===== src/rtl/bht_ctrl_pkg.sv =====
// Shared types and sizing helpers for the BHT update scheduler.
package bht_ctrl_pkg;

    localparam int unsigned PC_W           = 32;
    localparam int unsigned ADDR_WIDTH_DEF = 10;
    localparam int unsigned DATA_WIDTH_DEF = 5;
    localparam int unsigned FIFO_DEPTH_DEF = 4;

    typedef struct packed {
        logic [PC_W-1:0] pc;
        logic            taken;
    } bht_upd_t;

    typedef enum logic {S_CLEAR, S_RUN} bht_ctrl_state_e;

    // Counter width able to index n values; never below one bit.
    function automatic int unsigned width_of(input int unsigned n);
        return (n <= 1) ? 1 : $clog2(n);
    endfunction

endpackage


===== src/rtl/bht_ctrl_if.sv =====
// Update requesters, BHT write port and status of the BHT update scheduler.
interface bht_ctrl_if;
    import bht_ctrl_pkg::*;

    logic            flush_i;
    logic            upd0_valid_i;
    logic            upd0_ready_o;
    logic [PC_W-1:0] upd0_pc_i;
    logic            upd0_taken_i;
    logic            upd1_valid_i;
    logic            upd1_ready_o;
    logic [PC_W-1:0] upd1_pc_i;
    logic            upd1_taken_i;
    logic            bht_we_o;
    logic [PC_W-1:0] bht_wpc_o;
    logic            bht_taken_o;
    logic            busy_o;

    modport slave (
        input  flush_i,
        input  upd0_valid_i, upd0_pc_i, upd0_taken_i,
        input  upd1_valid_i, upd1_pc_i, upd1_taken_i,
        output upd0_ready_o, upd1_ready_o,
        output bht_we_o, bht_wpc_o, bht_taken_o, busy_o
    );

    modport master (
        output flush_i,
        output upd0_valid_i, upd0_pc_i, upd0_taken_i,
        output upd1_valid_i, upd1_pc_i, upd1_taken_i,
        input  upd0_ready_o, upd1_ready_o,
        input  bht_we_o, bht_wpc_o, bht_taken_o, busy_o
    );

endinterface


===== src/rtl/bht_upd_fifo.sv =====
// Two-write/one-read FIFO of BHT updates; write port 0 lands ahead of port 1.
module bht_upd_fifo
    import bht_ctrl_pkg::*;
#(
    parameter  int unsigned DEPTH = FIFO_DEPTH_DEF,
    localparam int unsigned PTR_W = width_of(DEPTH),
    localparam int unsigned CNT_W = PTR_W + 1
) (
    input  logic             clk,
    input  logic             rst_n,
    input  logic             clr_i,
    input  logic             push0_i,
    input  logic             push1_i,
    input  bht_upd_t         data0_i,
    input  bht_upd_t         data1_i,
    input  logic             pop_i,
    output bht_upd_t         head_o,
    output logic             empty_o,
    output logic [CNT_W-1:0] free_o
);

    bht_upd_t         mem_q [DEPTH];
    bht_upd_t         mem_d [DEPTH];
    logic [PTR_W-1:0] wr_ptr_q, wr_ptr_d;
    logic [PTR_W-1:0] rd_ptr_q, rd_ptr_d;
    logic [CNT_W-1:0] cnt_q, cnt_d;

    always_comb begin
        mem_d    = mem_q;
        wr_ptr_d = wr_ptr_q;
        rd_ptr_d = rd_ptr_q;
        cnt_d    = cnt_q;
        if (clr_i) begin
            wr_ptr_d = '0;
            rd_ptr_d = '0;
            cnt_d    = '0;
        end else begin
            if (push0_i) begin
                mem_d[wr_ptr_d] = data0_i;
                wr_ptr_d        = wr_ptr_d + PTR_W'(1);
            end
            if (push1_i) begin
                mem_d[wr_ptr_d] = data1_i;
                wr_ptr_d        = wr_ptr_d + PTR_W'(1);
            end
            if (pop_i) rd_ptr_d = rd_ptr_q + PTR_W'(1);
            cnt_d = cnt_q + CNT_W'(push0_i) + CNT_W'(push1_i) - CNT_W'(pop_i);
        end
    end

    always_ff @(posedge clk) begin
        if (!rst_n) begin
            wr_ptr_q <= '0;
            rd_ptr_q <= '0;
            cnt_q    <= '0;
        end else begin
            wr_ptr_q <= wr_ptr_d;
            rd_ptr_q <= rd_ptr_d;
            cnt_q    <= cnt_d;
        end
    end

    // Payload storage needs no reset; occupancy guards every read.
    always_ff @(posedge clk) begin
        mem_q <= mem_d;
    end

    assign head_o  = mem_q[rd_ptr_q];
    assign empty_o = (cnt_q == '0);
    assign free_o  = CNT_W'(DEPTH) - cnt_q;

endmodule


===== src/rtl/bht_ctrl.sv =====
// BHT update scheduler: zero-clears every history after reset/flush, then serialises
// two-pipe updates into the single BHT write port. BHT_CTRL_BYPASS_EN adds pipe0 bypass.
module bht_ctrl
    import bht_ctrl_pkg::*;
#(
    parameter int unsigned ADDR_WIDTH = ADDR_WIDTH_DEF,
    parameter int unsigned DATA_WIDTH = DATA_WIDTH_DEF,
    parameter int unsigned FIFO_DEPTH = FIFO_DEPTH_DEF
) (
    input logic         clk,
    input logic         rst_n,
    bht_ctrl_if.slave   bus
);

    localparam int unsigned SHIFT_W = width_of(DATA_WIDTH);
    localparam int unsigned CNT_W   = $clog2(FIFO_DEPTH) + 1;
    localparam int unsigned PAD_W   = PC_W - ADDR_WIDTH - 3;

    bht_ctrl_state_e    state_q, state_d;
    logic [ADDR_WIDTH-1:0] idx_q, idx_d;
    logic [SHIFT_W-1:0]    shift_q, shift_d;

    bht_upd_t         upd0, upd1, head;
    logic             fifo_clr, push0, push1, pop, empty;
    logic [CNT_W-1:0] free;
    logic             acc0, acc1, byp;
    logic             we_c, taken_c, ready0_c, ready1_c, busy_c;
    logic [PC_W-1:0]  wpc_c;

    assign upd0 = '{pc: bus.upd0_pc_i, taken: bus.upd0_taken_i};
    assign upd1 = '{pc: bus.upd1_pc_i, taken: bus.upd1_taken_i};

    bht_upd_fifo #(.DEPTH(FIFO_DEPTH)) u_fifo (
        .clk     (clk),
        .rst_n   (rst_n),
        .clr_i   (fifo_clr),
        .push0_i (push0),
        .push1_i (push1),
        .data0_i (upd0),
        .data1_i (upd1),
        .pop_i   (pop),
        .head_o  (head),
        .empty_o (empty),
        .free_o  (free)
    );

    always_comb begin
        state_d  = state_q;
        idx_d    = idx_q;
        shift_d  = shift_q;
        we_c     = 1'b0;
        wpc_c    = '0;
        taken_c  = 1'b0;
        ready0_c = 1'b0;
        ready1_c = 1'b0;
        busy_c   = 1'b1;
        fifo_clr = 1'b0;
        push0    = 1'b0;
        push1    = 1'b0;
        pop      = 1'b0;
        acc0     = 1'b0;
        acc1     = 1'b0;
        byp      = 1'b0;
        if (rst_n) begin
            fifo_clr = bus.flush_i;
            case (state_q)
                S_CLEAR: begin
                    we_c  = 1'b1;
                    wpc_c = {{PAD_W{1'b0}}, idx_q, 3'b000};
                    if (bus.flush_i) begin
                        idx_d   = '0;
                        shift_d = '0;
                    end else if (shift_q == SHIFT_W'(DATA_WIDTH - 1)) begin
                        shift_d = '0;
                        idx_d   = idx_q + ADDR_WIDTH'(1);
                        if (idx_q == {ADDR_WIDTH{1'b1}}) state_d = S_RUN;
                    end else begin
                        shift_d = shift_q + SHIFT_W'(1);
                    end
                end
                S_RUN: begin
                    busy_c = 1'b0;
                    if (bus.flush_i) begin
                        state_d = S_CLEAR;
                        idx_d   = '0;
                        shift_d = '0;
                    end else begin
                        ready0_c = (free >= CNT_W'(1));
                        ready1_c = (free >= CNT_W'(2));
                        acc0     = bus.upd0_valid_i & ready0_c;
                        acc1     = bus.upd1_valid_i & ready1_c;
`ifdef BHT_CTRL_BYPASS_EN
                        byp      = empty & acc0;
`endif
                        push1 = acc1;
                        if (byp) begin
                            we_c    = 1'b1;
                            wpc_c   = upd0.pc;
                            taken_c = upd0.taken;
                        end else begin
                            push0 = acc0;
                            if (!empty) begin
                                we_c    = 1'b1;
                                wpc_c   = head.pc;
                                taken_c = head.taken;
                                pop     = 1'b1;
                            end
                        end
                    end
                end
                default: state_d = S_CLEAR;
            endcase
        end
    end

    always_ff @(posedge clk) begin
        if (!rst_n) begin
            state_q <= S_CLEAR;
            idx_q   <= '0;
            shift_q <= '0;
        end else begin
            state_q <= state_d;
            idx_q   <= idx_d;
            shift_q <= shift_d;
        end
    end

    assign bus.bht_we_o     = we_c;
    assign bus.bht_wpc_o    = wpc_c;
    assign bus.bht_taken_o  = taken_c;
    assign bus.upd0_ready_o = ready0_c;
    assign bus.upd1_ready_o = ready1_c;
    assign bus.busy_o       = busy_c;

endmodule


===== src/flat_wrapper.sv =====
// flat-port wrapper written by rule: the top's interface ports become plain ports
module bht_ctrl_flat import bht_ctrl_pkg::*;
#(
    parameter int unsigned ADDR_WIDTH = ADDR_WIDTH_DEF,
    parameter int unsigned DATA_WIDTH = DATA_WIDTH_DEF,
    parameter int unsigned FIFO_DEPTH = FIFO_DEPTH_DEF
)
  (clk, rst_n, bus_flush_i, bus_upd0_valid_i, bus_upd0_pc_i, bus_upd0_taken_i, bus_upd1_valid_i, bus_upd1_pc_i, bus_upd1_taken_i, bus_upd0_ready_o, bus_upd1_ready_o, bus_bht_we_o, bus_bht_wpc_o, bus_bht_taken_o, bus_busy_o);
  bht_ctrl_if bus_i ();
  input logic clk;
  input logic rst_n;
  input wire logic [$bits(bus_i.flush_i)-1:0] bus_flush_i;
  input wire logic [$bits(bus_i.upd0_valid_i)-1:0] bus_upd0_valid_i;
  input wire logic [$bits(bus_i.upd0_pc_i)-1:0] bus_upd0_pc_i;
  input wire logic [$bits(bus_i.upd0_taken_i)-1:0] bus_upd0_taken_i;
  input wire logic [$bits(bus_i.upd1_valid_i)-1:0] bus_upd1_valid_i;
  input wire logic [$bits(bus_i.upd1_pc_i)-1:0] bus_upd1_pc_i;
  input wire logic [$bits(bus_i.upd1_taken_i)-1:0] bus_upd1_taken_i;
  output wire logic [$bits(bus_i.upd0_ready_o)-1:0] bus_upd0_ready_o;
  output wire logic [$bits(bus_i.upd1_ready_o)-1:0] bus_upd1_ready_o;
  output wire logic [$bits(bus_i.bht_we_o)-1:0] bus_bht_we_o;
  output wire logic [$bits(bus_i.bht_wpc_o)-1:0] bus_bht_wpc_o;
  output wire logic [$bits(bus_i.bht_taken_o)-1:0] bus_bht_taken_o;
  output wire logic [$bits(bus_i.busy_o)-1:0] bus_busy_o;
  assign bus_i.flush_i = bus_flush_i;
  assign bus_i.upd0_valid_i = bus_upd0_valid_i;
  assign bus_i.upd0_pc_i = bus_upd0_pc_i;
  assign bus_i.upd0_taken_i = bus_upd0_taken_i;
  assign bus_i.upd1_valid_i = bus_upd1_valid_i;
  assign bus_i.upd1_pc_i = bus_upd1_pc_i;
  assign bus_i.upd1_taken_i = bus_upd1_taken_i;
  assign bus_upd0_ready_o = bus_i.upd0_ready_o;
  assign bus_upd1_ready_o = bus_i.upd1_ready_o;
  assign bus_bht_we_o = bus_i.bht_we_o;
  assign bus_bht_wpc_o = bus_i.bht_wpc_o;
  assign bus_bht_taken_o = bus_i.bht_taken_o;
  assign bus_busy_o = bus_i.busy_o;
  bht_ctrl #(.ADDR_WIDTH(ADDR_WIDTH), .DATA_WIDTH(DATA_WIDTH), .FIFO_DEPTH(FIFO_DEPTH)) u_core (.clk(clk), .rst_n(rst_n), .bus(bus_i));
endmodule

===== config.mk =====
export PLATFORM = ihp-sg13g2
export DESIGN_NAME = bht_ctrl_flat
export DESIGN_NICKNAME = d
export VERILOG_FILES = /design/src/rtl/bht_ctrl_pkg.sv /design/src/rtl/bht_ctrl_if.sv /design/src/rtl/bht_upd_fifo.sv /design/src/rtl/bht_ctrl.sv /design/src/flat_wrapper.sv
export SDC_FILE = /design/constraint.sdc
export NUM_CORES = 1
export LEC_CHECK = 0
export BUFFER_PORTS_ARGS = -buffer_cell sg13g2_buf_2
export CORE_ASPECT_RATIO = 1.25
export CORE_UTILIZATION = 64
export CTS_CLUSTER_SIZE = 7
export DETAILED_ROUTE_END_ITERATION = 12
export PLACE_DENSITY_LB_ADDON = 0.1
export SYNTH_ARGS = -nofsm -noshare
export SYNTH_HDL_FRONTEND = slang
export SYNTH_HIERARCHICAL = 1
export SYNTH_SLANG_ARGS = --single-unit

===== constraint.sdc =====
create_clock -name clk -period 4.5 [get_ports clk]
set_input_delay 0 -clock clk [delete_from_list [all_inputs] [get_ports clk]]
set_output_delay 0 -clock clk [all_outputs]
set_load 0.1 [all_outputs]

==> run_results.csv, run 1 <==
group,metric,value,unit
drt,wire_per_inst,30.1,microns
timing,fin_tns_setup,0,ps
synthesis,syn_area_per_cell,17.0,sq um
drt,wl,43000,microns
drt,drt-pass1-iter-count,4,
pwr,ir_worst_vdd,10.3,mV
critical_path,slowest_delay,400,ps
timing,min_period_over_period,63.1,%
critical_path,criticalPathCategory,"in -> reg",
floorplan,die_y,217,microns
placement,gp_congestion,0.536,
critical_path,slowest_stage,"dlygate4sd3_1",
clock_tree,h-tree-depth,5,
floorplan,ios,108,
critical_path,worstPathArrival,3080,ps
cells_and_area,final_nets,1495,
run_status,status,"complete, but fails checks",
drt,drt-vias-per-instance,6.73,
placement,numPortBuffers,107,
cells_and_area,area_growth,27.3,%
timing,hold_viol,0,
timing,clock.fmax,352,MHz
critical_path,critical_path_buf_inv_count,6,
floorplan,start_util,65.9,%
run_status,violations,"fanout limit",
floorplan,n_tap_cell,0,
synthesis,ys_warn_count,5,
floorplan,die_area,39300,sq um
critical_path,cp_cell_sequence,"dlygate4sd3_1 -> buf_2 -> nor2b_2 -> dlygate4sd3_1 -> nand2_2 -> a21oi_1 -> and2_1 -> and3_1 -> nor2b_1 -> buf_1 -> buf_1 -> a22oi_1 -> dlygate4sd3_1 -> nand2_1",
synthesis,synth_area_leaders,"dfrbpq_1 44%, mux4_1 7.4%, a22oi_1 6.3%",
synthesis,synth_top_cell_area_share,44.0,%
timing,finalSetupViolCount,0,
critical_path,crit_top_cell,"dlygate4sd3_1",
cells_and_area,antenna_cells,0,
clock_tree,cts_root_buffer,"buf_8",
timing,worst_pin_slew,600,ps
synthesis,syn-cell-area,17000,sq um
critical_path,critical-path-top-delay-family,"buffers and inverters",
clock_tree,cts_sinks,153,
global_routing,grt_max_degree,17,
floorplan,fp.dieW,181,microns
floorplan,coreArea,25800,sq um
run,max_cap_violations,0,
global_routing,antenna_found_initial,0,
critical_path,worst_setup_path_end_kind,"flop",
timing,maxSlewHeadroom,76.1,%
synthesis,synth_ff_type,"dfrbpq_1",
global_routing,globalRoute.totalOverflow,0,
timing,rsz0062_at_grt,"no",
clock_tree,path_clk_slew,30,ps
drt,drc,0,
floorplan,rows,47,
drt,dr_total_vias,9620,
synthesis,yosys.area.top_type,"dfrbpq_1",
timing,drv_fanout,1,
worst_hold_path,hold_path.class,"in -> reg",
pwr,p_per_area,162,nW/um^2
pwr,leakagePower,426,nW
clock_tree,clockBufferDepth,3,
timing,clock_skew,9.88,ps
critical_path,critPathMaxFanout,8,
synthesis,postSynthRegisterBits,153,
global_routing,grt_pass1_vias,9348,
synthesis,syn-instance-count,1000,
critical_path,cp.required,4740,ps
cells_and_area,utilization,83.9,%
drt,drt-initial-drc-count,923,
critical_path,cp-start-kind,"input port",
synthesis,yosysUniqueCellTypes,35,
timing,hold_ws,48.5,ps
synthesis,ys_seq_area_share,44.0,%
placement,dp_hpwl,29700,microns
timing,drv_slew,0,
clock_tree,cts_setup_buffers,0,
timing,fin_crit,2840,ps
clock_tree,cts-buffers-inserted,49,
global_routing,grtUsageTotal,14.3,%
drt,ant_nets,0,
clock_tree,clk_latency,370,ps
global_routing,grt_pass1_wl,65500,microns
clock_tree,cts_tree,"done",
cells_and_area,drive_above_1_share,11.5,%
==> metal layers <==
metal,track usage (%),wire length [microns],up-vias
Metal5,0,66,-
Metal4,1.92,4730,13
Metal3,19.5,16800,686
Metal2,38.3,21500,4433
Metal1,-,-,4488
==> placed cells by master (no fill, tap or decap), types with 6 or more instances in the layout <==
cell and count:
nand3_1 70, nand2b_1 7, buf_8 33, o21ai_1 77
xor2_1 8, a21oi_1 73, tiehi 153, and2_1 40
dlygate4sd3_1 99, xnor2_1 8, buf_1 130, nand3b_1 35
nor2b_1 6, inv_1 14, a21o_1 44, mux4_1 33
nand4_1 37, buf_16 16, a22oi_1 99, dfrbpq_1 153
nor2_1 21, nand2_1 140, buf_2 107
==> registers in the layout (all words and copies together), names as in the netlist <==
register / flops
u_core/state_q: 1
u_core/u_fifo/rd_ptr_q: 2
u_core/idx_q: 10
u_core/u_fifo/mem_q: 132
u_core/u_fifo/cnt_q: 3
u_core/u_fifo/wr_ptr_q: 2
u_core/shift_q: 3
==> worst paths after layout <==
path                                                          from                              endpoint  slack [ps]  cells after the start
worst max-delay path                                         rst_n    u_core/u_fifo/mem_q[109]$_DFFE_PN_        1660                     14
worst min-delay path                              bus_upd1_valid_i  u_core/u_fifo/wr_ptr_q[0]$_SDFF_PP0_          50                      5
worst max register to register   u_core/u_fifo/cnt_q[0]$_SDFF_PP0_    u_core/u_fifo/mem_q[109]$_DFFE_PN_        1760                     12
worst min register to register  u_core/u_fifo/mem_q[112]$_DFFE_PN_    u_core/u_fifo/mem_q[112]$_DFFE_PN_         280                      2
==> through the flow <==
| stage | total power [mW] | setup WS (ps) | std cells | instance area, sq um |
|---|---|---|---|---|
| 3_3_place_gp | 1.93 | 2300 | 1274 | 18500 |
| 3_5_place_dp | 1.93 | 2250 | 1274 | 18500 |
| 2_1_floorplan | 1.89 | 2240 | 1151 | 18100 |
| 6_report | 3.50 | 1660 | 1429 | 21700 |
| 4_1_cts | 3.49 | 1780 | 1429 | 21700 |
| 5_1_grt | 3.57 | 1540 | 1429 | 21700 |
==> tightest hold or removal path: stages <==
cell,delay [ps]
buf_2,60
and2_1,120
inv_1,70
xnor2_1,90
nor2_1,30
==> cell families (layout without fill, tap and decap cells) <==
family	Yosys count	after routing	synth area share, %
simple gates	377	377	19.9
compound gates	295	295	17.8
flops	153	153	44.0
buf+inv	121	399	9.16
mux	36	36	7.71
xor+xnor	16	16	1.36
other cells	2	153	0.0853
==> power by group <==
group,total [mW],internal (mW),switching (mW)
sequential,1.84,1.84,0.000651
combinational,0.120,0.0539,0.0661
clock,1.54,1.06,0.480
total,3.50,2.95,0.547
==> cells in the mapped netlist (all sizes together), types with 2 or more instances <==
| master | number |
|---|---|
| mux4 | 33 |
| buf | 114 |
| nor3 | 4 |
| nand2b | 7 |
| xor2 | 8 |
| a22oi | 99 |
| a21oi | 73 |
| nor4 | 2 |
| nand2 | 142 |
| o21ai | 77 |
| nand4 | 37 |
| and2 | 40 |
| and3 | 3 |
| a221oi | 2 |
| mux2 | 3 |
| a21o | 44 |
| tiehi | 2 |
| dfrbpq | 153 |
| nand3 | 70 |
| nand3b | 35 |
| xnor2 | 8 |
| or3 | 4 |
| inv | 7 |
| nor2 | 24 |
| nor2b | 8 |
==> area by class of cell <==
cell class | instances | area, sq um
timing repair buffer | 336 | 3530
multi-input combinational | 724 | 7960
clock buffer | 49 | 1500
inverter | 7 | 38.1
tie | 153 | 1110
sequential | 153 | 7500
clock inverter | 7 | 38.1
fill | 939 | 4170
==> repair_timing <==
| item | 4_1_cts | 5_1_grt |
|---|---|---|
| resized for setup | 0 | 0 |
| hold endpoints to repair | 139 | 0 |
| hold buffers | 99 | 0 |
Note: power is estimated with default switching activity, not from simulation.
==> inputs of run 2 (changes only) <==
- CORE_UTILIZATION: 64 -> 54
- clock period: 4.5 -> 2.6 ns (I/O delays scaled with it)
==> run_results.csv, run 2 (synthesis gave the netlist of run 1 again) <==
group,metric,value,unit
worst_hold_path,worstHoldEndpoint,"u_core/u_fifo/wr_ptr_q[0]$_SDFF_PP0_",
floorplan,rows,52,
timing,clock.fmax,410,MHz
critical_path,slowest_delay,400,ps
pwr,ir_worst_vdd,8.45,mV
timing,clock_skew,5.17,ps
floorplan,n_tap_cell,0,
drt,drt-vias-per-instance,6.34,
timing,rsz0062_at_grt,"no",
cells_and_area,max_flop_register,"u_core/u_fifo/mem_q",
cells_and_area,seq_area,7500,sq um
worst_hold_path,min_from,"bus_upd0_valid_i",
global_routing,antenna_found_initial,0,
floorplan,die_y,234,microns
global_routing,grt_pass1_vias,9094,
global_routing,grtUsageTotal,12.2,%
drt,drt-initial-drc-count,640,
critical_path,rrSetupSlack,160,ps
drt,ant_nets,0,
timing,min_period_over_period,93.8,%
clock_tree,cts_setup_buffers,0,
global_routing,grt_max_degree,17,
cells_and_area,area_growth,28.3,%
cells_and_area,antenna_cells,0,
critical_path,worst_setup_path_end_kind,"flop",
drt,wire_per_inst,28.8,microns
cells_and_area,drive_above_1_share,12.2,%
worst_hold_path,hold_path.class,"in -> reg",
cells_and_area,multiInputGateArea,7970,sq um
cells_and_area,utilization,70.1,%
cells_and_area,largest_reg_flops,132,
placement,gp_congestion,0.500,
pwr,leakagePower,720,nW
floorplan,fp.dieW,194,microns
global_routing,grt_pass1_wl,64000,microns
critical_path,r2r_end,"u_core/u_fifo/mem_q[49]$_DFFE_PN_",
cells_and_area,nFillCells,1497,
run_status,violations,"fanout limit",
cells_and_area,final_cell_mix,"153 x dfrbpq_1, 153 x tiehi, 140 x nand2_1, 135 x buf_1, 116 x buf_2",
timing,drv_fanout,1,
drt,drt-pass1-iter-count,5,
clock_tree,clockBufferDepth,3,
floorplan,start_util,54.7,%
clock_tree,cts_sinks,153,
pwr,p_per_area,277,nW/um^2
critical_path,cp_cell_sequence,"nor3_2 -> nand2b_1 -> nor2_1 -> nor2_1 -> and2_1 -> buf_1 -> nand2b_1 -> nor3_2 -> buf_2 -> buf_1 -> a22oi_1 -> dlygate4sd3_1 -> nand2_1",
clock_tree,cts_root_buffer,"buf_8",
critical_path,cp.required,2850,ps
floorplan,die_area,45300,sq um
timing,drv_slew,0,
timing,maxSlewHeadroom,77.2,%
timing,fin_tns_setup,0,ps
global_routing,globalRoute.totalOverflow,0,
floorplan,coreArea,31100,sq um
critical_path,ff2ff_path_depth,13,
timing,worst_pin_slew,572,ps
critical_path,worstPathArrival,2690,ps
placement,numPortBuffers,107,
timing,hold_viol,0,
timing,fin_crit,2440,ps
run,max_cap_violations,0,
placement,dp_hpwl,30700,microns
critical_path,criticalPathCategory,"reg -> reg",
clock_tree,cts-buffers-inserted,49,
clock_tree,cts_tree,"done",
critical_path,slowest_stage,"dlygate4sd3_1",
critical_path,cp-start-kind,"flop",
drt,wl,41600,microns
worst_hold_path,hold_depth,5,
critical_path,reg2reg_from,"u_core/u_fifo/cnt_q[0]$_SDFF_PP0_",
clock_tree,path_clk_slew,30,ps
clock_tree,h-tree-depth,5,
timing,finalSetupViolCount,0,
cells_and_area,final_nets,1511,
run_status,status,"complete, but fails checks",
drt,drc,0,
drt,dr_total_vias,9155,
clock_tree,clk_latency,370,ps
floorplan,ios,108,
critical_path,critPathMaxFanout,8,
cells_and_area,top_regs,"u_core/u_fifo/mem_q: 132 flops, u_core/idx_q: 10 flops",
run 2: through the flow:
step | hold slack (ps) | worst slack (ps) | power [mW] | std cells | cell area, sq um
after floorplan | 125 | 340 | 3.27 | 1151 | 18100
after global placement | 225 | 412 | 3.35 | 1289 | 18600
after detailed placement | 229 | 390 | 3.35 | 1289 | 18600
after CTS | 56.3 | 21.0 | 6.05 | 1445 | 21800
after global routing | 104 | 20.7 | 6.19 | 1445 | 21800
final | 91.4 | 160 | 6.06 | 1445 | 21800
run 2: cell type report:
class                      instances  area share, %
clock buffer                      49           6.89
clock inverter                     7          0.174
inverter                           7          0.174
multi-input combinational        724           36.5
sequential                       153           34.3
tie                              153           5.09
timing repair buffer             352           16.9
run 2: where the power goes:
| group | total (mW) | switching (mW) | internal [mW] |
|---|---|---|---|
| Sequential | 3.19 | 0.00111 | 3.19 |
| Clock | 2.66 | 0.827 | 1.83 |
| Combinational | 0.207 | 0.114 | 0.0930 |
run 2: worst max-delay path by stage:
stage | from | endpoint | slack (ps) | cells past startpoint
global placement | u_core/u_fifo/cnt_q[0]$_SDFF_PP0_ | u_core/u_fifo/mem_q[74]$_DFFE_PN_ | 410 | 10
global route | u_core/u_fifo/cnt_q[0]$_SDFF_PP0_ | u_core/u_fifo/mem_q[120]$_DFFE_PN_ | 20 | 15
detailed placement | u_core/u_fifo/cnt_q[0]$_SDFF_PP0_ | u_core/u_fifo/mem_q[74]$_DFFE_PN_ | 390 | 10
CTS | u_core/u_fifo/cnt_q[0]$_SDFF_PP0_ | u_core/u_fifo/mem_q[75]$_DFFE_PN_ | 20 | 11
floorplan | u_core/u_fifo/cnt_q[1]$_SDFF_PP0_ | u_core/u_fifo/mem_q[103]$_DFFE_PN_ | 340 | 14
finish | u_core/u_fifo/cnt_q[0]$_SDFF_PP0_ | u_core/u_fifo/mem_q[49]$_DFFE_PN_ | 160 | 13
run 2: timing repair:
action	CTS	global route
gates resized for setup	0	5
endpoints found under the hold margin	142	0
setup endpoints to repair	0	27
hold buffers	100	0
run 2: metal layers:
metal | wire, microns | track usage [%] | share of wire (%)
Metal5 | 45 | 0 | 0.11
Metal4 | 2530 | 0.355 | 6.1
Metal3 | 16700 | 17.4 | 40
Metal2 | 22400 | 32.5 | 54
run 2: worst max-delay path, delay by kind of cell (launching register included):
kind	cells	cell delay, ps
AOI/OAI and AO/OA	1	110
buffers and inverters	4	990
DFF	1	250
and+or+nand+nor	8	950
==> inputs of run 3 (changes only) <==
- MAX_ROUTING_LAYER: default -> Metal4
==> run_results.csv, run 3 (synthesis gave the netlist of run 1 again) <==
group,metric,value,unit
drt,drt-initial-drc-count,659,
timing,fin_crit,2450,ps
drt,drt-pass1-iter-count,7,
timing,worst_pin_slew,545,ps
pwr,p_per_area,277,nW/um^2
timing,clock.fmax,409,MHz
placement,gp_congestion,0.621,
timing,hold_viol,0,
pwr,leakagePower,720,nW
placement,numPortBuffers,107,
cells_and_area,final_cell_mix,"153 x dfrbpq_1, 153 x tiehi, 140 x nand2_1, 135 x buf_1, 116 x buf_2",
run,max_cap_violations,0,
global_routing,antenna_found_initial,0,
clock_tree,cts_setup_buffers,0,
floorplan,die_y,234,microns
critical_path,criticalPathCategory,"reg -> reg",
drt,wire_per_inst,28.8,microns
drt,drt-vias-per-instance,6.32,
floorplan,ios,108,
critical_path,r2r_end,"u_core/u_fifo/mem_q[49]$_DFFE_PN_",
global_routing,gr-usage-metal4,0.355,%
clock_tree,path_clk_slew,30,ps
clock_tree,cts_root_buffer,"buf_8",
worst_hold_path,hold_path.class,"in -> reg",
clock_tree,clk_latency,370,ps
critical_path,worstPathArrival,2700,ps
clock_tree,clockBufferDepth,3,
cells_and_area,nFillCells,1497,
cells_and_area,antenna_cells,0,
pwr,p_total,6.06,mW
cells_and_area,final_nets,1511,
floorplan,start_util,54.7,%
floorplan,rows,52,
timing,fin_tns_setup,0,ps
critical_path,cp.required,2850,ps
global_routing,grt_pass1_vias,9158,
critical_path,worst_setup_path_end_kind,"flop",
global_routing,busiest_layer,"Metal2",
pwr,ir_worst_vdd,8.48,mV
drt,dr_total_vias,9127,
cells_and_area,max_flop_register,"u_core/u_fifo/mem_q",
global_routing,use_metal2,32.4,%
critical_path,cp-start-kind,"flop",
critical_path,critPathMaxFanout,8,
placement,dp_hpwl,30700,microns
placement,place_ws,390,ps
cells_and_area,drive_above_1_share,12.2,%
floorplan,fp.dieW,194,microns
cells_and_area,largest_reg_flops,132,
drt,wl_metal2,22200,microns
global_routing,grt_pass1_wl,64100,microns
global_routing,globalRoute.totalOverflow,0,
drt,drc,0,
floorplan,n_tap_cell,0,
timing,drv_fanout,1,
worst_hold_path,hold_depth,5,
clock_tree,cts-buffers-inserted,49,
global_routing,grt_max_degree,17,
timing,drv_slew,0,
global_routing,grtUsageTotal,16.8,%
timing,timing.final.ws_setup,155,ps
floorplan,coreArea,31100,sq um
drt,dr_wl_metal3,16700,microns
critical_path,setup.worst_path.start,"u_core/u_fifo/cnt_q[0]$_SDFF_PP0_",
cells_and_area,top_regs,"u_core/u_fifo/mem_q: 132 flops, u_core/idx_q: 10 flops",
drt,ant_nets,0,
cells_and_area,utilization,70.1,%
critical_path,reg2reg_from,"u_core/u_fifo/cnt_q[0]$_SDFF_PP0_",
worst_hold_path,min_from,"bus_upd0_valid_i",
clock_tree,cts_sinks,153,
timing,rsz0062_at_grt,"no",
timing,min_period_over_period,94.1,%
timing,finalSetupViolCount,0,
clock_tree,h-tree-depth,5,
critical_path,rrSetupSlack,150,ps
run_status,violations,"fanout limit",
timing,maxSlewHeadroom,78.3,%
global_routing,metal3_usage,17.5,%
critical_path,ff2ff_path_depth,13,
cells_and_area,area_growth,28.3,%
clock_tree,cts_tree,"done",
worst_hold_path,worstHoldEndpoint,"u_core/u_fifo/wr_ptr_q[0]$_SDFF_PP0_",
drt,metal4_length,2660,microns
run_status,status,"complete, but fails checks",
floorplan,die_area,45300,sq um
drt,wl,41600,microns
timing,clock_skew,5.78,ps
timing,hold_ws,102,ps
[run 3: cell counts in the layout (fill, tap and decap cells not counted)]
Identical to the previous run, type by type.
[run 3: worst max-delay path: stages (launching register included)]
cell	delay (ps)
dfrbpq_1	250
nor3_2	140
nand2b_1	100
nor2_1	40
nor2_1	80
and2_1	140
buf_1	210
nand2b_1	160
nor3_2	260
buf_2	200
buf_1	170
a22oi_1	110
dlygate4sd3_1	410
nand2_1	40
[run 3: where the power goes]
part | internal, mW | switching, mW
Sequential | 3.19 | 0.00113
Clock | 1.83 | 0.829
Combinational | 0.0930 | 0.113
[run 3: metrics by stage]
stage,area [sq um],instances
after CTS,21800,1445
after floorplan,18100,1151
after global routing,21800,1445
after detailed placement,18600,1289
after global placement,18600,1289
final,21800,1445
[run 3: cell type report]
class / instances / area, sq um / share of cell area, %
Inverter: 7 / 38.1 / 0.174
Timing Repair Buffer: 352 / 3680 / 16.9
Clock inverter: 7 / 38.1 / 0.174
Sequential cell: 153 / 7500 / 34.3
Multi-Input combinational cell: 724 / 7970 / 36.5
Clock buffer: 49 / 1500 / 6.89
Tie cell: 153 / 1110 / 5.09
[run 3: worst max-delay path by stage]
stage                                         endpoint  depth (start not counted)  slack (ps)
floorplan           u_core/u_fifo/mem_q[103]$_DFFE_PN_                         14         340
global placement     u_core/u_fifo/mem_q[74]$_DFFE_PN_                         10         410
detailed placement   u_core/u_fifo/mem_q[74]$_DFFE_PN_                         10         390
CTS                  u_core/u_fifo/mem_q[75]$_DFFE_PN_                         11          20
global route        u_core/u_fifo/mem_q[120]$_DFFE_PN_                         15          20
finish               u_core/u_fifo/mem_q[49]$_DFFE_PN_                         13         150
[run 3: repair_timing]
action / in CTS / in global routing
endpoints found under the setup margin: 0 / 27
hold endpoints to repair: 142 / 0
hold buffers: 100 / 0
gates resized for setup: 0 / 5
[run 3: metal layers]
| layer | part of all wire, % | vias to the layer above |
|---|---|---|
| Metal1 | - | 4534 |
| Metal2 | 53 | 4202 |
| Metal3 | 40 | 391 |
| Metal4 | 6.4 | 0 |
| Metal5 | 0 | - |
